The PDK used here is IHP SG13G2 with a modified .lib file: the timing, capacitance and power values were changed, while the .lef, .gds and wire RC files are unchanged. All results below are for the modified .lib, and differ from what the original PDK gives.

===== src/rtl/param_bram_writer.sv =====
// param_bram_writer: assembles a little-endian byte stream into 32-bit words
// and writes NUM_PARAMS of them to consecutive BRAM port-A addresses.
// Optional feature macro: PARAM_CHECKSUM_EN. When it is defined, a trailing
// 32-bit sum is received and compared after the last word, and the result is
// reported on checksum_err.
//
// state     | meaning
// ----------+----------------------------------------------------------
// S_IDLE    | waiting for start
// S_COLLECT | accepting bytes of the current word
// S_WRITE   | one-cycle BRAM write of the assembled word
// S_CHECK   | accepting the 4 trailing checksum bytes (checksum build only)
// S_DONE    | load finished; waiting for the next start
module param_bram_writer #(
    parameter int NUM_PARAMS = 6002,
    parameter int ADDR_W     = 13
) (
    input  logic              clk,
    input  logic              rst,
    input  logic              start,
    input  logic [7:0]        in_data,
    input  logic              in_valid,
    output logic              in_ready,
    output logic              bram_ena,
    output logic              bram_wea,
    output logic [ADDR_W-1:0] bram_addr,
    output logic [31:0]       bram_din,
    output logic              busy,
    output logic              done,
    output logic [ADDR_W-1:0] word_count
`ifdef PARAM_CHECKSUM_EN
    ,
    output logic              checksum_err
`endif
);

    localparam logic [2:0] S_IDLE    = 3'd0;
    localparam logic [2:0] S_COLLECT = 3'd1;
    localparam logic [2:0] S_WRITE   = 3'd2;
    localparam logic [2:0] S_DONE    = 3'd3;
`ifdef PARAM_CHECKSUM_EN
    localparam logic [2:0] S_CHECK   = 3'd4;
`endif

    // Index of the final word; comparing against it avoids needing a wider counter.
    localparam logic [ADDR_W-1:0] LAST_IDX = ADDR_W'(NUM_PARAMS - 1);

    logic [2:0]        state_q,      state_d;
    logic [ADDR_W-1:0] word_count_q, word_count_d;
    logic [1:0]        byte_idx_q,   byte_idx_d;
    logic [31:0]       word_q,       word_d;
    logic              accept;
`ifdef PARAM_CHECKSUM_EN
    logic [31:0]       sum_q,        sum_d;
    logic              cks_err_q,    cks_err_d;
`endif

    assign accept = in_valid & in_ready;

    // Next-state logic: byte assembly, word counting and state sequencing.
    always_comb begin
        state_d      = state_q;
        word_count_d = word_count_q;
        byte_idx_d   = byte_idx_q;
        word_d       = word_q;
`ifdef PARAM_CHECKSUM_EN
        sum_d        = sum_q;
        cks_err_d    = cks_err_q;
`endif
        case (state_q)
            S_IDLE, S_DONE: begin
                if (start) begin
                    state_d      = S_COLLECT;
                    word_count_d = '0;
                    byte_idx_d   = '0;
                    word_d       = '0;
`ifdef PARAM_CHECKSUM_EN
                    sum_d        = '0;
                    cks_err_d    = 1'b0;
`endif
                end
            end
            S_COLLECT: begin
                if (accept) begin
                    word_d[8*byte_idx_q +: 8] = in_data;
                    byte_idx_d                = byte_idx_q + 2'd1;
                    if (byte_idx_q == 2'd3) begin
                        state_d = S_WRITE;
                    end
                end
            end
            S_WRITE: begin
                word_count_d = word_count_q + 1'b1;
`ifdef PARAM_CHECKSUM_EN
                sum_d        = sum_q + word_q;
`endif
                if (word_count_q == LAST_IDX) begin
`ifdef PARAM_CHECKSUM_EN
                    state_d = S_CHECK;
`else
                    state_d = S_DONE;
`endif
                end else begin
                    state_d = S_COLLECT;
                end
            end
`ifdef PARAM_CHECKSUM_EN
            S_CHECK: begin
                // The trailer reuses the assembly register; the 4th byte is
                // compared directly so no extra cycle is needed.
                if (accept) begin
                    word_d[8*byte_idx_q +: 8] = in_data;
                    byte_idx_d                = byte_idx_q + 2'd1;
                    if (byte_idx_q == 2'd3) begin
                        state_d   = S_DONE;
                        cks_err_d = (sum_q != {in_data, word_q[23:0]});
                    end
                end
            end
`endif
            default: state_d = S_IDLE;
        endcase
    end

    // State registers; reset discards any partial word and aborts a load.
    always_ff @(posedge clk or posedge rst) begin
        if (rst) begin
            state_q      <= S_IDLE;
            word_count_q <= '0;
            byte_idx_q   <= '0;
            word_q       <= '0;
`ifdef PARAM_CHECKSUM_EN
            sum_q        <= '0;
            cks_err_q    <= 1'b0;
`endif
        end else begin
            state_q      <= state_d;
            word_count_q <= word_count_d;
            byte_idx_q   <= byte_idx_d;
            word_q       <= word_d;
`ifdef PARAM_CHECKSUM_EN
            sum_q        <= sum_d;
            cks_err_q    <= cks_err_d;
`endif
        end
    end

    // Outputs decode from state so reset clears them without waiting for a clock.
    always_comb begin
`ifdef PARAM_CHECKSUM_EN
        in_ready = (state_q == S_COLLECT) || (state_q == S_CHECK);
        busy     = (state_q == S_COLLECT) || (state_q == S_WRITE) || (state_q == S_CHECK);
`else
        in_ready = (state_q == S_COLLECT);
        busy     = (state_q == S_COLLECT) || (state_q == S_WRITE);
`endif
        bram_ena   = (state_q == S_WRITE);
        bram_wea   = (state_q == S_WRITE);
        bram_addr  = (state_q == S_WRITE) ? word_count_q : '0;
        bram_din   = (state_q == S_WRITE) ? word_q : '0;
        done       = (state_q == S_DONE);
        word_count = word_count_q;
    end

`ifdef PARAM_CHECKSUM_EN
    assign checksum_err = cks_err_q;
`endif

endmodule


===== config.mk =====
export PLATFORM = ihp-sg13g2
export DESIGN_NAME = param_bram_writer
export DESIGN_NICKNAME = d
export VERILOG_FILES = /design/src/rtl/param_bram_writer.sv
export SDC_FILE = /design/constraint.sdc
export NUM_CORES = 1
export LEC_CHECK = 0
export BUFFER_PORTS_ARGS = -buffer_cell sg13g2_buf_2
export CORE_MARGIN = 25
export CORE_UTILIZATION = 50
export DETAILED_ROUTE_END_ITERATION = 8
export LIB_FILES = /design/modified/sg13g2_stdcell_typ_1p20V_25C.lib
export PLACE_DENSITY = 0.77
export SETUP_SLACK_MARGIN = 0.15
export SLEW_MARGIN = 20
export SYNTH_ARGS = -nofsm -noshare
export SYNTH_HDL_FRONTEND = slang
export SYNTH_SLANG_ARGS = --single-unit
export TNS_END_PERCENT = 20

===== constraint.sdc =====
create_clock -name clk -period 1.5 [get_ports clk]
set_clock_uncertainty 0.1 [all_clocks]
set_input_delay 0.15 -clock clk [delete_from_list [all_inputs] [get_ports clk]]
set_output_delay 0.15 -clock clk [all_outputs]
set_load 0.01 [all_outputs]

===== ihp-sg13g2_excerpts/config.mk =====
# From ihp-sg13g2/config.mk (excerpt)
# A value set with ?= is a default, which the design's own settings replace.
export DONT_USE_CELLS += \
sg13g2_lgcp_1 \
sg13g2_sighold \
sg13g2_slgcp_1 \
sg13g2_dfrbp_2
export CORE_MARGIN ?= 17.5
export PLACE_DENSITY ?= 0.65
export MIN_ROUTING_LAYER    ?= Metal2
export MAX_ROUTING_LAYER    ?= Metal5

===== ihp-sg13g2_excerpts/tech.lef =====
# From ihp-sg13g2/lef/sg13g2_tech.lef (excerpt)
LAYER Metal2
  TYPE ROUTING ;
  DIRECTION VERTICAL ;
  PITCH 0.48 ;
  WIDTH 0.20 ;
END Metal2
LAYER Metal3
  TYPE ROUTING ;
  DIRECTION HORIZONTAL ;
  PITCH 0.42 ;
  WIDTH 0.20 ;
END Metal3
LAYER Metal4
  TYPE ROUTING ;
  DIRECTION VERTICAL ;
  PITCH 0.48 ;
  WIDTH 0.20 ;
END Metal4
LAYER Metal5
  TYPE ROUTING ;
  DIRECTION HORIZONTAL ;
  PITCH 0.42 ;
  WIDTH 0.20 ;
END Metal5
# From ihp-sg13g2/lef/sg13g2_stdcell.lef (excerpt)
SITE CoreSite
  CLASS CORE ;
  SIZE 0.48 BY 3.78 ;
END CoreSite

===== ihp-sg13g2_excerpts/setRC.tcl =====
# From ihp-sg13g2/setRC.tcl (excerpt)
# Resistance in kohm and capacitance in pF, per um of wire. Final timing uses extracted values instead.
set_layer_rc -layer Metal2 -resistance 2.53519E-03 -capacitance 1.69121E-04
set_layer_rc -layer Metal3 -resistance 1.54329E-03 -capacitance 1.82832E-04
set_layer_rc -layer Metal4 -resistance 6.31424E-04 -capacitance 1.66454E-04
set_layer_rc -layer Metal5 -resistance 6.84051E-04 -capacitance 8.57431E-05
set_wire_rc -signal -resistance 2.07259E-03 -capacitance 1.73072E-04
set_wire_rc -clock -resistance 2.48603E-03 -capacitance 1.44812E-04

===== ihp-sg13g2_excerpts/modified/cells.lib =====
/* modified .lib (not the original values) */
/* Excerpt of the modified library that the flow read. It holds, for a selection of cell families,
   the type with the most total area after synthesis (run 1). Some cells of the worst setup path
   after synthesis (run 1) are included. Some of that path's arcs have their delay table, with only
   the index points near the path's slews and loads. Where several tables fit an arc's edges, the
   slowest sets its delay; tables that set no delay on this path are left out. Further tables are
   examples, with their first few index points only. Everything else is left out. */
/* /design/modified/sg13g2_stdcell_typ_1p20V_25C.lib (modified) */
library (sg13g2_stdcell_typ_1p20V_25C) {
  delay_model : table_lookup;
  capacitive_load_unit (1,pf);
  leakage_power_unit : "1pW";
  time_unit : "1ns";
  voltage_unit : "1V";
  nom_voltage : 1.2;
  power_lut_template (POWER_7x7ds1) {
    variable_1 : input_transition_time;
    variable_2 : total_output_net_capacitance;
  }
  lu_table_template (TIMING_DELAY_7x7ds1) {
    variable_1 : input_net_transition;
    variable_2 : total_output_net_capacitance;
  }
  power_lut_template (passive_POWER_7x1ds1) {
    variable_1 : input_transition_time;
  }
  cell (sg13g2_a21o_1) {
    area : 12.7008;
    cell_leakage_power : 117.139;
    pin (X) {
      direction : "output";
      function : "((A1*A2)+B1)";
      timing () {
        related_pin : "A1";
        timing_sense : positive_unate;
        timing_type : combinational;
        cell_rise (TIMING_DELAY_7x7ds1) {
          index_1 ("0.0186, 0.0966");
          index_2 ("0.001, 0.0234");
          values ( \
            "0.0638073, 0.119653", \
            "0.092148, 0.148093" \
          );
        }
      }
    }
    pin (A1) {
      direction : "input";
      capacitance : 0.00320674;
    }
    pin (A2) {
      direction : "input";
      capacitance : 0.00331266;
    }
    pin (B1) {
      direction : "input";
      capacitance : 0.00310532;
    }
  }
  cell (sg13g2_and2_1) {
    area : 9.072;
    cell_leakage_power : 94.9509;
    pin (X) {
      direction : "output";
      function : "(A*B)";
      timing () {
        related_pin : "A";
        timing_sense : positive_unate;
        timing_type : combinational;
        cell_rise (TIMING_DELAY_7x7ds1) {
          index_1 ("0.0186, 0.0966, 0.174");
          index_2 ("0.001, 0.0234, 0.039");
          values ( \
            "0.0503861, 0.102662, 0.135877", \
            "0.0748503, 0.127866, 0.161023", \
            "0.0909044, 0.144548, 0.177876" \
          );
        }
      }
      internal_power () {
        related_pin : "B";
        rise_power (POWER_7x7ds1) {
          index_1 ("0.0186, 0.0966");
          index_2 ("0.001, 0.0234, 0.039");
          values ( \
            "0.0061981, 0.00651733, 0.00651919", \
            "0.00600255, 0.00628832, 0.00636473" \
          );
        }
      }
    }
    pin (A) {
      direction : "input";
      capacitance : 0.00368671;
    }
    pin (B) {
      direction : "input";
      capacitance : 0.00367737;
    }
  }
  cell (sg13g2_buf_1) {
    area : 7.2576;
    cell_leakage_power : 43.0236;
    pin (X) {
      direction : "output";
      function : "A";
    }
    pin (A) {
      direction : "input";
      capacitance : 0.00215022;
    }
  }
  cell (sg13g2_buf_4) {
    area : 14.5152;
    pin (X) {
      direction : "output";
      function : "A";
      timing () {
        related_pin : "A";
        timing_sense : positive_unate;
        timing_type : combinational;
        cell_fall (TIMING_DELAY_7x7ds1) {
          index_1 ("0.0186, 0.0966");
          index_2 ("0.001, 0.0936, 0.156");
          values ( \
            "0.0793046, 0.16084, 0.205815", \
            "0.126803, 0.20962, 0.254794" \
          );
        }
      }
    }
    pin (A) {
      direction : "input";
      capacitance : 0.00351704;
    }
  }
  cell (sg13g2_dfrbpq_1) {
    area : 48.9888;
    cell_leakage_power : 199.101;
    pin (Q) {
      direction : "output";
      function : "IQ";
      timing () {
        related_pin : "CLK";
        timing_sense : non_unate;
        timing_type : rising_edge;
        cell_rise (TIMING_DELAY_7x7ds1) {
          index_1 ("0.0186, 0.0966, 0.174");
          index_2 ("0.001, 0.0234");
          values ( \
            "0.139118, 0.197185", \
            "0.172556, 0.231135", \
            "0.195401, 0.253873" \
          );
        }
      }
    }
    pin (CLK) {
      direction : "input";
      capacitance : 0.00340671;
      internal_power () {
        rise_power (passive_POWER_7x1ds1) {
          index_1 ("0.0186, 0.0966, 0.174");
          values ( \
            "0.00905838, 0.00874161, 0.00876326" \
          );
        }
      }
    }
    pin (D) {
      direction : "input";
      capacitance : 0.00174613;
    }
    pin (RESET_B) {
      direction : "input";
      capacitance : 0.00625659;
    }
    ff (IQ,IQN) {
      clear : "RESET_B'";
      clocked_on : "CLK";
      next_state : "D";
    }
  }
  cell (sg13g2_inv_1) {
    area : 5.4432;
    cell_leakage_power : 44.7323;
    pin (Y) {
      direction : "output";
      function : "!(A)";
      timing () {
        related_pin : "A";
        timing_sense : negative_unate;
        timing_type : combinational;
        cell_rise (TIMING_DELAY_7x7ds1) {
          index_1 ("0.0186, 0.0966, 0.174");
          index_2 ("0.001, 0.0234");
          values ( \
            "0.0168631, 0.0696155", \
            "0.0326634, 0.104451", \
            "0.0405566, 0.132045" \
          );
        }
      }
    }
    pin (A) {
      direction : "input";
      capacitance : 0.00346961;
    }
  }
  cell (sg13g2_mux2_1) {
    area : 18.144;
    cell_leakage_power : 118.243;
    pin (X) {
      direction : "output";
      function : "(!S*A0)+(S*A1)";
      timing () {
        related_pin : "S";
        timing_sense : negative_unate;
        timing_type : combinational;
        when : "(A0 * !A1)";
        cell_fall (TIMING_DELAY_7x7ds1) {
          index_1 ("0.0966, 0.174, 0.3294");
          index_2 ("0.001, 0.0234");
          values ( \
            "0.127274, 0.176118", \
            "0.143017, 0.191773", \
            "0.165599, 0.214425" \
          );
        }
      }
    }
    pin (A0) {
      direction : "input";
      capacitance : 0.00308641;
    }
    pin (A1) {
      direction : "input";
      capacitance : 0.00320192;
    }
    pin (S) {
      direction : "input";
      capacitance : 0.00560584;
    }
  }
  cell (sg13g2_nand3_1) {
    area : 9.072;
    cell_leakage_power : 34.0021;
    pin (Y) {
      direction : "output";
      function : "!(A*B*C)";
    }
    pin (A) {
      direction : "input";
      capacitance : 0.00417567;
    }
    pin (B) {
      direction : "input";
      capacitance : 0.00436376;
    }
    pin (C) {
      direction : "input";
      capacitance : 0.0043198;
    }
  }
  cell (sg13g2_nand4_1) {
    area : 10.8864;
    pin (Y) {
      direction : "output";
      function : "!(A*B*C*D)";
      timing () {
        related_pin : "B";
        timing_sense : negative_unate;
        timing_type : combinational;
        cell_fall (TIMING_DELAY_7x7ds1) {
          index_1 ("0.0186, 0.0966");
          index_2 ("0.001, 0.0234, 0.039");
          values ( \
            "0.0854678, 0.299038, 0.445838", \
            "0.116525, 0.33747, 0.484991" \
          );
        }
      }
    }
    pin (A) {
      direction : "input";
      capacitance : 0.00416299;
    }
    pin (B) {
      direction : "input";
      capacitance : 0.00436499;
    }
    pin (C) {
      direction : "input";
      capacitance : 0.00439215;
    }
    pin (D) {
      direction : "input";
      capacitance : 0.00434904;
    }
  }
  cell (sg13g2_nor3_1) {
    area : 9.072;
    cell_leakage_power : 39.9353;
    pin (Y) {
      direction : "output";
      function : "!(A+B+C)";
      timing () {
        related_pin : "C";
        timing_sense : negative_unate;
        timing_type : combinational;
        cell_rise (TIMING_DELAY_7x7ds1) {
          index_1 ("0.0186, 0.0966");
          index_2 ("0.001, 0.0234, 0.039");
          values ( \
            "0.0593676, 0.276375, 0.423918", \
            "0.0863222, 0.308146, 0.456268" \
          );
        }
      }
    }
    pin (A) {
      direction : "input";
      capacitance : 0.00424548;
    }
    pin (B) {
      direction : "input";
      capacitance : 0.00426139;
    }
    pin (C) {
      direction : "input";
      capacitance : 0.00408725;
    }
  }
  cell (sg13g2_o21ai_1) {
    area : 9.072;
    cell_leakage_power : 60.7872;
    pin (Y) {
      direction : "output";
      function : "!((A1+A2)*B1)";
      timing () {
        related_pin : "A1";
        timing_sense : negative_unate;
        timing_type : combinational;
        cell_rise (TIMING_DELAY_7x7ds1) {
          index_1 ("0.0186, 0.0966, 0.174");
          index_2 ("0.001, 0.0234");
          values ( \
            "0.0594889, 0.199028", \
            "0.08486, 0.227868", \
            "0.101357, 0.252551" \
          );
        }
      }
      internal_power () {
        related_pin : "B1";
        rise_power (POWER_7x7ds1) {
          index_1 ("0.0186, 0.0966");
          index_2 ("0.001, 0.0234, 0.039");
          values ( \
            "0.00131187, 0.00170969, 0.00170378", \
            "0.00119306, 0.00152686, 0.00155704" \
          );
        }
      }
    }
    pin (A1) {
      direction : "input";
      capacitance : 0.00374242;
    }
    pin (A2) {
      direction : "input";
      capacitance : 0.00370807;
    }
    pin (B1) {
      direction : "input";
      capacitance : 0.00356269;
    }
  }
  cell (sg13g2_or2_1) {
    area : 9.072;
    pin (X) {
      direction : "output";
      function : "(A+B)";
      timing () {
        related_pin : "A";
        timing_sense : positive_unate;
        timing_type : combinational;
        cell_fall (TIMING_DELAY_7x7ds1) {
          index_1 ("0.3294, 0.6408");
          index_2 ("0.001, 0.0234, 0.039");
          values ( \
            "0.215419, 0.303631, 0.349733", \
            "0.266634, 0.363761, 0.410984" \
          );
        }
      }
    }
    pin (A) {
      direction : "input";
      capacitance : 0.00232062;
    }
    pin (B) {
      direction : "input";
      capacitance : 0.00215929;
    }
  }
  cell (sg13g2_or3_1) {
    area : 12.7008;
    cell_leakage_power : 49.9884;
    pin (X) {
      direction : "output";
      function : "(A+B+C)";
    }
    pin (A) {
      direction : "input";
      capacitance : 0.00243858;
    }
    pin (B) {
      direction : "input";
      capacitance : 0.00237597;
    }
    pin (C) {
      direction : "input";
      capacitance : 0.0022589;
    }
  }
  cell (sg13g2_xnor2_1) {
    area : 14.5152;
    cell_leakage_power : 85.6975;
    pin (Y) {
      direction : "output";
      function : "!(A^B)";
      timing () {
        related_pin : "A";
        timing_sense : non_unate;
        timing_type : combinational;
        cell_rise (TIMING_DELAY_7x7ds1) {
          index_1 ("0.0186, 0.0966");
          index_2 ("0.001, 0.0234");
          values ( \
            "0.0467806, 0.160317", \
            "0.0704665, 0.187981" \
          );
        }
      }
    }
    pin (A) {
      direction : "input";
      capacitance : 0.00770185;
    }
    pin (B) {
      direction : "input";
      capacitance : 0.00697098;
    }
  }
}

(results with the modified .lib)
---- Use of the excerpt's cells after synthesis (run 1) ----
instances and area
  library cell      number  area of all instances (um^2)
  dfrbpq_1          49      2400.5
  and2_1            45      408.2
  o21ai_1           36      326.6
  nand3_1           28      254.0
  a21o_1            10      127.0
  mux2_1            6       108.9
  nor3_1            12      108.9
  buf_1             13      94.3
  inv_1             12      65.3
  nand4_1           5       54.4
  or3_1             4       50.8
  buf_4             2       29.0
  xnor2_1           1       14.5
  or2_1             1       9.1
  other types (15)  69      656.7
  all cells         293     4708.3

---- Slew, load and delay along the worst setup path after synthesis (run 1) ----
Ideal clock, no wire load.
launch
  path type ............................... reg-to-reg
  launch clock arrival .................... 0.0000 ns
arc by arc
  library cell  pins      transitions   input slew (ns)  load (pF)  cell delay (ns)  arrival at the output (ns)
  dfrbpq_1      CLK -> Q  rise -> rise  0.0000           0.0183     0.1758           0.1758
  buf_8         A -> X    rise -> rise  0.0743           0.0278     0.1187           0.2945
  nand4_1       B -> Y    rise -> fall  0.0378           0.0228     0.3029           0.5974
  or2_1         A -> X    fall -> fall  0.3362           0.0034     0.2259           0.8233
  buf_4         A -> X    fall -> fall  0.0454           0.0160     0.1089           0.9322
  nor3_1        C -> Y    fall -> rise  0.0358           0.0057     0.1106           1.0428
  mux2_1        S -> X    rise -> fall  0.1239           0.0018     0.1345           1.1773
end of the path
  arrival time ............................ 1.1773 ns
  required time ........................... 1.2938 ns
  path slack .............................. 0.1164 ns

(results with the modified .lib)
==> results of run 1 <==
-- Yosys cell counts (all sizes together), types with 8 or more instances --
cell    number  area, sq um
a21o        10        127.0
nand2b       8        72.58
nand3       28        254.0
nand2       16        116.1
nor3        12        108.9
and2        45        408.2
dfrbpq      49         2400
inv         13        72.58
o21ai       36        326.6
buf         26        252.2
nor2        10        72.58
-- layout make-up --
cell class	instances	area, sq um	area share
clock buffers	16	232.2	0.03850
inverters	13	76.20	0.01263
repair buffers	132	1321	0.2189
flip-flops and latches	49	2408	0.3991
multi-input cells	205	1996	0.3308
-- state kept, by name, summed over array words and instances (netlist names) --
signal / count
byte_idx_q: 2
word_count: 13
state_q: 2
word_q: 32
-- tightest hold or removal path, cell delays in order --
cell and delay (ps):
sg13g2_buf_2 120, sg13g2_nand2_1 70, sg13g2_o21ai_1 60
-- placed cells by master, fill, tap and decap left out, types with 3 or more instances in the layout --
cell type             count
sg13g2_a21o_1            10
sg13g2_a21oi_1            5
sg13g2_a22oi_1            3
sg13g2_and2_1            45
sg13g2_buf_1             37
sg13g2_buf_2             80
sg13g2_buf_4             19
sg13g2_buf_8              8
sg13g2_dfrbpq_1          45
sg13g2_dfrbpq_2           4
sg13g2_dlygate4sd3_1      3
sg13g2_inv_1             12
sg13g2_mux2_1             6
sg13g2_nand2_1           16
sg13g2_nand2b_1           7
sg13g2_nand3_1           28
sg13g2_nand4_1            5
sg13g2_nor2_1            10
sg13g2_nor2b_1            3
sg13g2_nor3_1            12
sg13g2_o21ai_1           36
sg13g2_or3_1              4
-- per-stage QoR --
| stage | total power [mW] | setup slack [ps] |
|---|---|---|
| after global placement | 3.118 | 123.8 |
| after detailed placement | 3.148 | 64.79 |
| after CTS | 3.878 | 47.59 |
| final | 3.954 | 113.2 |
| after floorplan | 2.812 | 116.6 |
| after global routing | 4.161 | 41.90 |
-- kinds of logic after synthesis --
family                 synth area share
flip-flops                       0.5098
AND/OR/NAND/NOR                  0.2771
multiplexers                    0.02312
AO/OA/AOI/OAI                    0.1179
buffers and inverters           0.06898
XOR/XNOR                       0.003083
-- final timing paths --
| path | cells past startpoint | end | slack, ps |
|---|---|---|---|
| setup / recovery | 3 | in_ready | 110 |
| hold / removal | 3 | byte_idx_q[0] | 20 |
| hold reg to reg | 1 | word_q[28] | 180 |
| max in group asynchronous | 4 | word_q[16] | 730 |
| setup reg to reg | 8 | word_q[19] | 130 |
| min in group asynchronous | 3 | word_count[6] | 210 |
-- where the power goes --
group,switching [mW],internal (mW),total [mW]
combinational,0.692,0.440,1.13
sequential,0.206,1.90,2.10
clock,0.334,0.384,0.718
total,1.23,2.72,3.95
-- repair_timing --
| action | in CTS | in global routing |
|---|---|---|
| gates resized for setup | 11 | 15 |
| pin swaps | 0 | 3 |
| setup buffers | 9 | 3 |
| endpoints found under the setup margin | 82 | 87 |
| hold endpoints to repair | 0 | 4 |
| hold buffers | 0 | 3 |
-- layer usage --
layer,share of wire,up-vias
Metal5,0.00065,-
Metal4,0.023,2
Metal3,0.43,52
Metal2,0.55,1130
Metal1,-,1274
==> results.env, run 1 <==
OUTCOME='completed'
GRT_REMAINING_OVERFLOW=0
SYNTHESIS.AREA_SQ_MM=0.004708
DRT_WL_TOTAL_MM=10.83
YS_SEQ_ELEMENTS=49
CLK_LATENCY_PS=310
MAX_CAP_VIOLATIONS=0
IOS=75
SYNTH-WARNING-COUNT=1
DIE_Y_UM=147.0
MAX_CLOCK_FREQ_MHz=721.1
CLOCKROOTBUFFER='sg13g2_buf_4'
SYNTHCELLS=293
VIAS=2458
MOST_USED_FLIP_FLOP_CELL_AFTER_SYNTHESIS='sg13g2_dfrbpq_1'
CTS_BUFFERS=9
FINALCOREUTILIZATION=0.6617
MAX_SLEW.WORST_PIN.SLEW_PS=341.7
SETUP-VIOLATIONS-FINAL=0
CP-STARTPOINT='state_q[0]'
FINAL_CELL_AREA_SQ_MM=0.006033
HPWLAFTERDP_MM=8.277
CRIT_PATH_TOP_DELAY_CELL='sg13g2_buf_4'
MIN_PERIOD_OVER_PERIOD=0.9246
POSTROUTEANTENNANETS=0
DR.PASS1.ITERS=4
TRITONCTS_NUM_SINKS=49
FILLERS=473
SETUP_TNS_PS=0
DP_CELLS=384
FINALHOLDVIOLCOUNT=0
TIMING.CRITICAL_PATH.ARRIVAL_PS=1140
GRT_MOST_USED_LAYER='Metal2'
POWERDENSITY_mW_PER_MM2=655.3
GLOBALROUTEMETAL2UTIL=0.1712
DIE_AREA_SQ_MM=0.02162
SYN-NUM-NETS=305
VIAS_PER_CELL=5.923
PORT_BUFFERS=74
MAXSLEWVIOLCOUNT=0
ENDPOINT_KIND='output port'
POWER.STATIC_LEAKAGE_nW=152.4
CRITPATHLAUNCHTYPE='register'
PLACE_AREA_SQ_MM=0.005498
H-TREE-DEPTH=3
CLK_TRANSITION_REPORTED_PATHS_PS=70
CTS_BUFFER_DEPTH=2
GRT_PASS1_WL_MM=16.00
NNETSFINAL=422
GRT_USE_TOTAL=0.06565
TIMING.SETUP.CRITICAL_PATH_CLASS='register to output port'
FIN_CRIT_PERIOD_PS=1387
MAX_STAGE_DELAY_PS=250
ROUTE.METAL4.WL_UM=245
TRITONCTS='built'
FIRST_GLOBAL_VIAS=2399
ROUTED-WL-METAL3_MM=4.603
WORST_IR_DROP_VDD_uV=5014
CRITPATHBUFINV=2
DETAILED_ROUTE_ITER0_VIOLATIONS=154
DETAIL_ROUTE.DRC_VIOLATIONS=0
CRIT_PATH_CELL_TRACE='nor2b_1 > buf_4 > buf_2'
GRT_UTIL_METAL4=0.001061
HOLD-WORST-SLACK_PS=20.25
CRITICAL_PATH_REQUIRED_PS=1250
MIN_PATH_TYPE='input port to register'
HOLD_START='in_valid'
ANTENNA_FOUND_INITIAL=0
DRIVE_ABOVE_1_SHARE=0.2843
TAPCELLCOUNT=0
CORE_AREA_SQ_MM=0.009117
PINS_OVER_THEIR_FANOUT_LIMIT=0
SYN2LAYOUT_AREA_GROWTH_PCT=28.13
GP_ROUTABILITY_CONGESTION=0.5179
MAX-SLEW-MARGIN-REL=0.8637
INITIAL_CORE_UTIL=0.5164
DETAIL_ROUTE.WL_PER_CELL_UM=26.09
USE_METAL3=0.09884
SETUP_REPAIR_AFTER_GLOBAL_ROUTING_MISSED_ITS_MARGIN='true'
ROWS=25
DIE-WIDTH_UM=147.0
YS_TYPES=29
GRT_START_MAX_NET_PINS=9
POST_LAYOUT_INSTANCE_COUNT_EXCLUDING_FILLER_CELLS=415
YOSYSSEQAREASHARE=0.5098
WORSTREG2REGSTART='state_q[0]'
WL_METAL2_MM=5.973
SYN_AREA_PER_CELL_SQ_UM=16.07
CP_TOP_FAMILY='buffers and inverters'
NUM_ANTENNA_CELLS=0
PATH_MAX_FANOUT=8
Note: power is estimated with default switching activity, not from simulation.
==> inputs of run 2 (changes only) <==
--- a/config.mk
+++ b/config.mk
@@ -6,11 +6,13 @@
 export NUM_CORES = 1
 export LEC_CHECK = 0
 export BUFFER_PORTS_ARGS = -buffer_cell sg13g2_buf_2
+export CELL_PAD_IN_SITES_DETAIL_PLACEMENT = 1
+export CELL_PAD_IN_SITES_GLOBAL_PLACEMENT = 1
 export CORE_MARGIN = 25
-export CORE_UTILIZATION = 50
+export CORE_UTILIZATION = 42
 export DETAILED_ROUTE_END_ITERATION = 8
 export LIB_FILES = /design/modified/sg13g2_stdcell_typ_1p20V_25C.lib
-export PLACE_DENSITY = 0.77
+export PLACE_DENSITY_LB_ADDON = 0.1
 export SETUP_SLACK_MARGIN = 0.15
 export SLEW_MARGIN = 20
 export SYNTH_ARGS = -nofsm -noshare
(results with the modified .lib)
==> results.env, run 2 (synthesized netlist as in run 1, its figures left out) <==
OUTCOME='completed'  # unchanged
GP_ROUTABILITY_CONGESTION=0.5236  # was 0.5179
WORST-R2R-CELL-COUNT=8  # unchanged
NUM_ANTENNA_CELLS=0  # unchanged
TRITONCTS='built'  # unchanged
SETUP_REPAIR_AFTER_GLOBAL_ROUTING_MISSED_ITS_MARGIN='true'  # unchanged
FILLERS=681  # was 473
H-TREE-DEPTH=3  # unchanged
GRT_START_MAX_NET_PINS=9  # unchanged
DIE-WIDTH_UM=155.9  # was 147.0 um
FINALHOLDVIOLCOUNT=0  # unchanged
CTS_BUFFERS=9  # unchanged
MAX_CLOCK_FREQ_MHz=674.1  # was 721.1 MHz
MOST-COMMON-LAYOUT-CELLS='sg13g2_buf_2 (60), sg13g2_dfrbpq_1 (47), sg13g2_and2_1 (44), sg13g2_o21ai_1 (36), sg13g2_buf_8 (35)'  # was sg13g2_buf_2 (80), sg13g2_and2_1 (45), sg13g2_dfrbpq_1 (45), sg13g2_buf_1 (37), sg13g2_o21ai_1 (36)
CP_TOP_FAMILY='simple AND/OR/NAND/NOR gates'  # was buffers and inverters
TIMING.CRITICAL_PATH.ARRIVAL_PS=1580  # was 1140 ps
WORST_PATH_MOST_REPEATED_CELL='sg13g2_buf_8'
TOP_REGISTER='word_q'  # unchanged
HOLD_END='word_q[16]'  # was byte_idx_q[0]
CRIT_PATH_TOP_DELAY_CELL='sg13g2_or4_1'  # was sg13g2_buf_4
GRT_REMAINING_OVERFLOW=0  # unchanged
DETAILED_ROUTE_ITER0_VIOLATIONS=105  # was 154
TRITONCTS_NUM_SINKS=49  # unchanged
POWER.STATIC_LEAKAGE_nW=173.7  # was 152.4 nW
VIAS_PER_CELL=5.814  # was 5.923
PATH_MAX_FANOUT=7  # was 8
PINS_OVER_THEIR_FANOUT_LIMIT=0  # unchanged
WORSTREG2REGSTART='state_q[0]'  # unchanged
DRT_WL_TOTAL_MM=12.19  # was 10.83 mm
CRITICAL_PATH_REQUIRED_PS=1600  # was 1250 ps
ANTENNA_FOUND_INITIAL=0  # unchanged
IOS=75  # unchanged
ROWS=27  # was 25
CRIT_PATH_CELL_TRACE='buf_1 > buf_2 > buf_8 > nand2_2 > or4_1 > buf_8 > nand3_1 > o21ai_1'  # was nor2b_1 > buf_4 > buf_2
CLK_LATENCY_PS=320  # was 310 ps
HOLD_DEPTH=3  # unchanged
CLOCKROOTBUFFER='sg13g2_buf_4'  # unchanged
SYN2LAYOUT_AREA_GROWTH_PCT=42.77  # was 28.13%
ENDPOINT_KIND='register'  # was output port
PORT_BUFFERS=74  # unchanged
MAX-SLEW-MARGIN-REL=0.8626  # was 0.8637
WORST_IR_DROP_VDD_uV=5474  # was 5014 uV
CLK_TRANSITION_REPORTED_PATHS_PS=80  # was 70 ps
MAX_CAP_VIOLATIONS=0  # unchanged
DRIVE_ABOVE_1_SHARE=0.3262  # was 0.2843
CTS_BUFFER_DEPTH=2  # unchanged
DETAIL_ROUTE.WL_PER_CELL_UM=29.02  # was 26.09 um
LARGEST_REGISTER_FFS=32  # unchanged
NNETSFINAL=427  # was 422
TAPCELLCOUNT=0  # unchanged
POWERDENSITY_mW_PER_MM2=624.0  # was 655.3 mW/mm^2
TIMING.SETUP.CRITICAL_PATH_CLASS='register to register'  # was register to output port
GRT_USE_TOTAL=0.06792  # was 0.06565
MIN_PERIOD_OVER_PERIOD=0.9889  # was 0.9246
FINALCOREUTILIZATION=0.6266  # was 0.6617
DR.PASS1.ITERS=4  # unchanged
INITIAL_CORE_UTIL=0.4389  # was 0.5164
DIE_AREA_SQ_MM=0.02430  # was 0.02162 sq mm
GRT_PASS1_WL_MM=18.25  # was 16.00 mm
MIN_PATH_TYPE='input port to register'  # unchanged
CORE_AREA_SQ_MM=0.01073  # was 0.009117 sq mm
POSTROUTEANTENNANETS=0  # unchanged
MAX_SLEW.WORST_PIN.SLEW_PS=344.6  # was 341.7 ps
FIN_CRIT_PERIOD_PS=1483  # was 1387 ps
HPWLAFTERDP_MM=9.199  # was 8.277 mm
MAXSLEWVIOLCOUNT=0  # unchanged
FIRST_GLOBAL_VIAS=2649  # was 2399
SETUP-VIOLATIONS-FINAL=0  # unchanged
FINAL_COMMON_CELL='sg13g2_buf_2'  # unchanged
MAX_STAGE_DELAY_PS=350  # was 250 ps
DIE_Y_UM=155.9  # was 147.0 um
DETAIL_ROUTE.DRC_VIOLATIONS=0  # unchanged
CRITPATHBUFINV=4  # was 2
VIAS=2442  # was 2458
REGTOREGENDPOINT='word_q[5]'  # was word_q[19]
HOLD_START='in_data[0]'  # was in_valid
REPORT.POWER.TOTAL_mW=4.195  # was 3.954 mW
WORST-R2R-SETUP-SLACK_PS=20  # was 130 ps
CRITPATHLAUNCHTYPE='register'  # unchanged
## run 2: cell count changes in the layout (fill, tap and decap cells not counted), moves of 3 or more
cell / change
sg13g2_buf_8: +27
sg13g2_buf_16: +5
sg13g2_buf_2: -20
sg13g2_buf_1: -10
sg13g2_nor3_2: +3
sg13g2_nor3_1: -3
## run 2: how the worst max path moves through the flow
stage | start | end | slack, ps | depth (start not counted)
global placement | state_q[0] | word_q[9] | 20 | 5
floorplan | word_count[0] | word_count[10] | 120 | 6
CTS | state_q[0] | bram_din[25] | -10 | 7
global route | state_q[0] | bram_din[11] | -40 | 7
finish | state_q[0] | word_q[5] | 20 | 8
detailed placement | state_q[0] | bram_din[25] | -5 | 7
## run 2: report_power, final
group          switching (mW)  internal [mW]
Clock                   0.345          0.384
Sequential              0.199           1.90
Combinational           0.775          0.596
## run 2: cell type report
| class | instances | area (sq um) | area share |
|---|---|---|---|
| inverter | 13 | 76.20 | 0.01134 |
| timing repair buffer | 137 | 1978 | 0.2942 |
| multi-input combinational | 205 | 2032 | 0.3023 |
| clock buffer | 16 | 232.2 | 0.03455 |
| sequential | 49 | 2404 | 0.3576 |
## run 2: worst reg2reg max path, delay by kind of cell (launching register included)
family / cells / stage delay, ps
AOI/OAI and AO/OA: 1 / 90
buffers and inverters: 4 / 490
DFF: 1 / 190
and+or+nand+nor: 3 / 500
## run 2: timing repair
| item | in CTS | in global routing |
|---|---|---|
| hold buffers | 4 | 1 |
| gates resized for setup | 45 | 39 |
| setup buffers | 7 | 7 |
| hold endpoints to repair | 10 | 1 |
| pin swaps | 1 | 11 |
| endpoints found under the setup margin | 85 | 86 |
## run 2: metal layers
layer	GRT usage	vias to the layer above	wire length, um
Metal5	0	-	0
Metal4	0	0	73
Metal3	0.1132	14	5659
Metal2	0.1639	1143	6454
Metal1	-	1285	-
## run 2: per-stage QoR
stage | hold WS (ps) | cell area, sq um | setup TNS, ps | instances | worst slack, ps
final | 18.12 | 6722 | 0 | 420 | 16.60
after global routing | 1.755 | 6722 | -475.8 | 420 | -40.74
after CTS | 5.667 | 6338 | -106.4 | 412 | -13.51
after detailed placement | 163.6 | 5528 | -5.807 | 385 | -4.568
after global placement | 160.2 | 5521 | 0 | 384 | 17.07
after floorplan | 152.5 | 4708 | 0 | 293 | 116.6
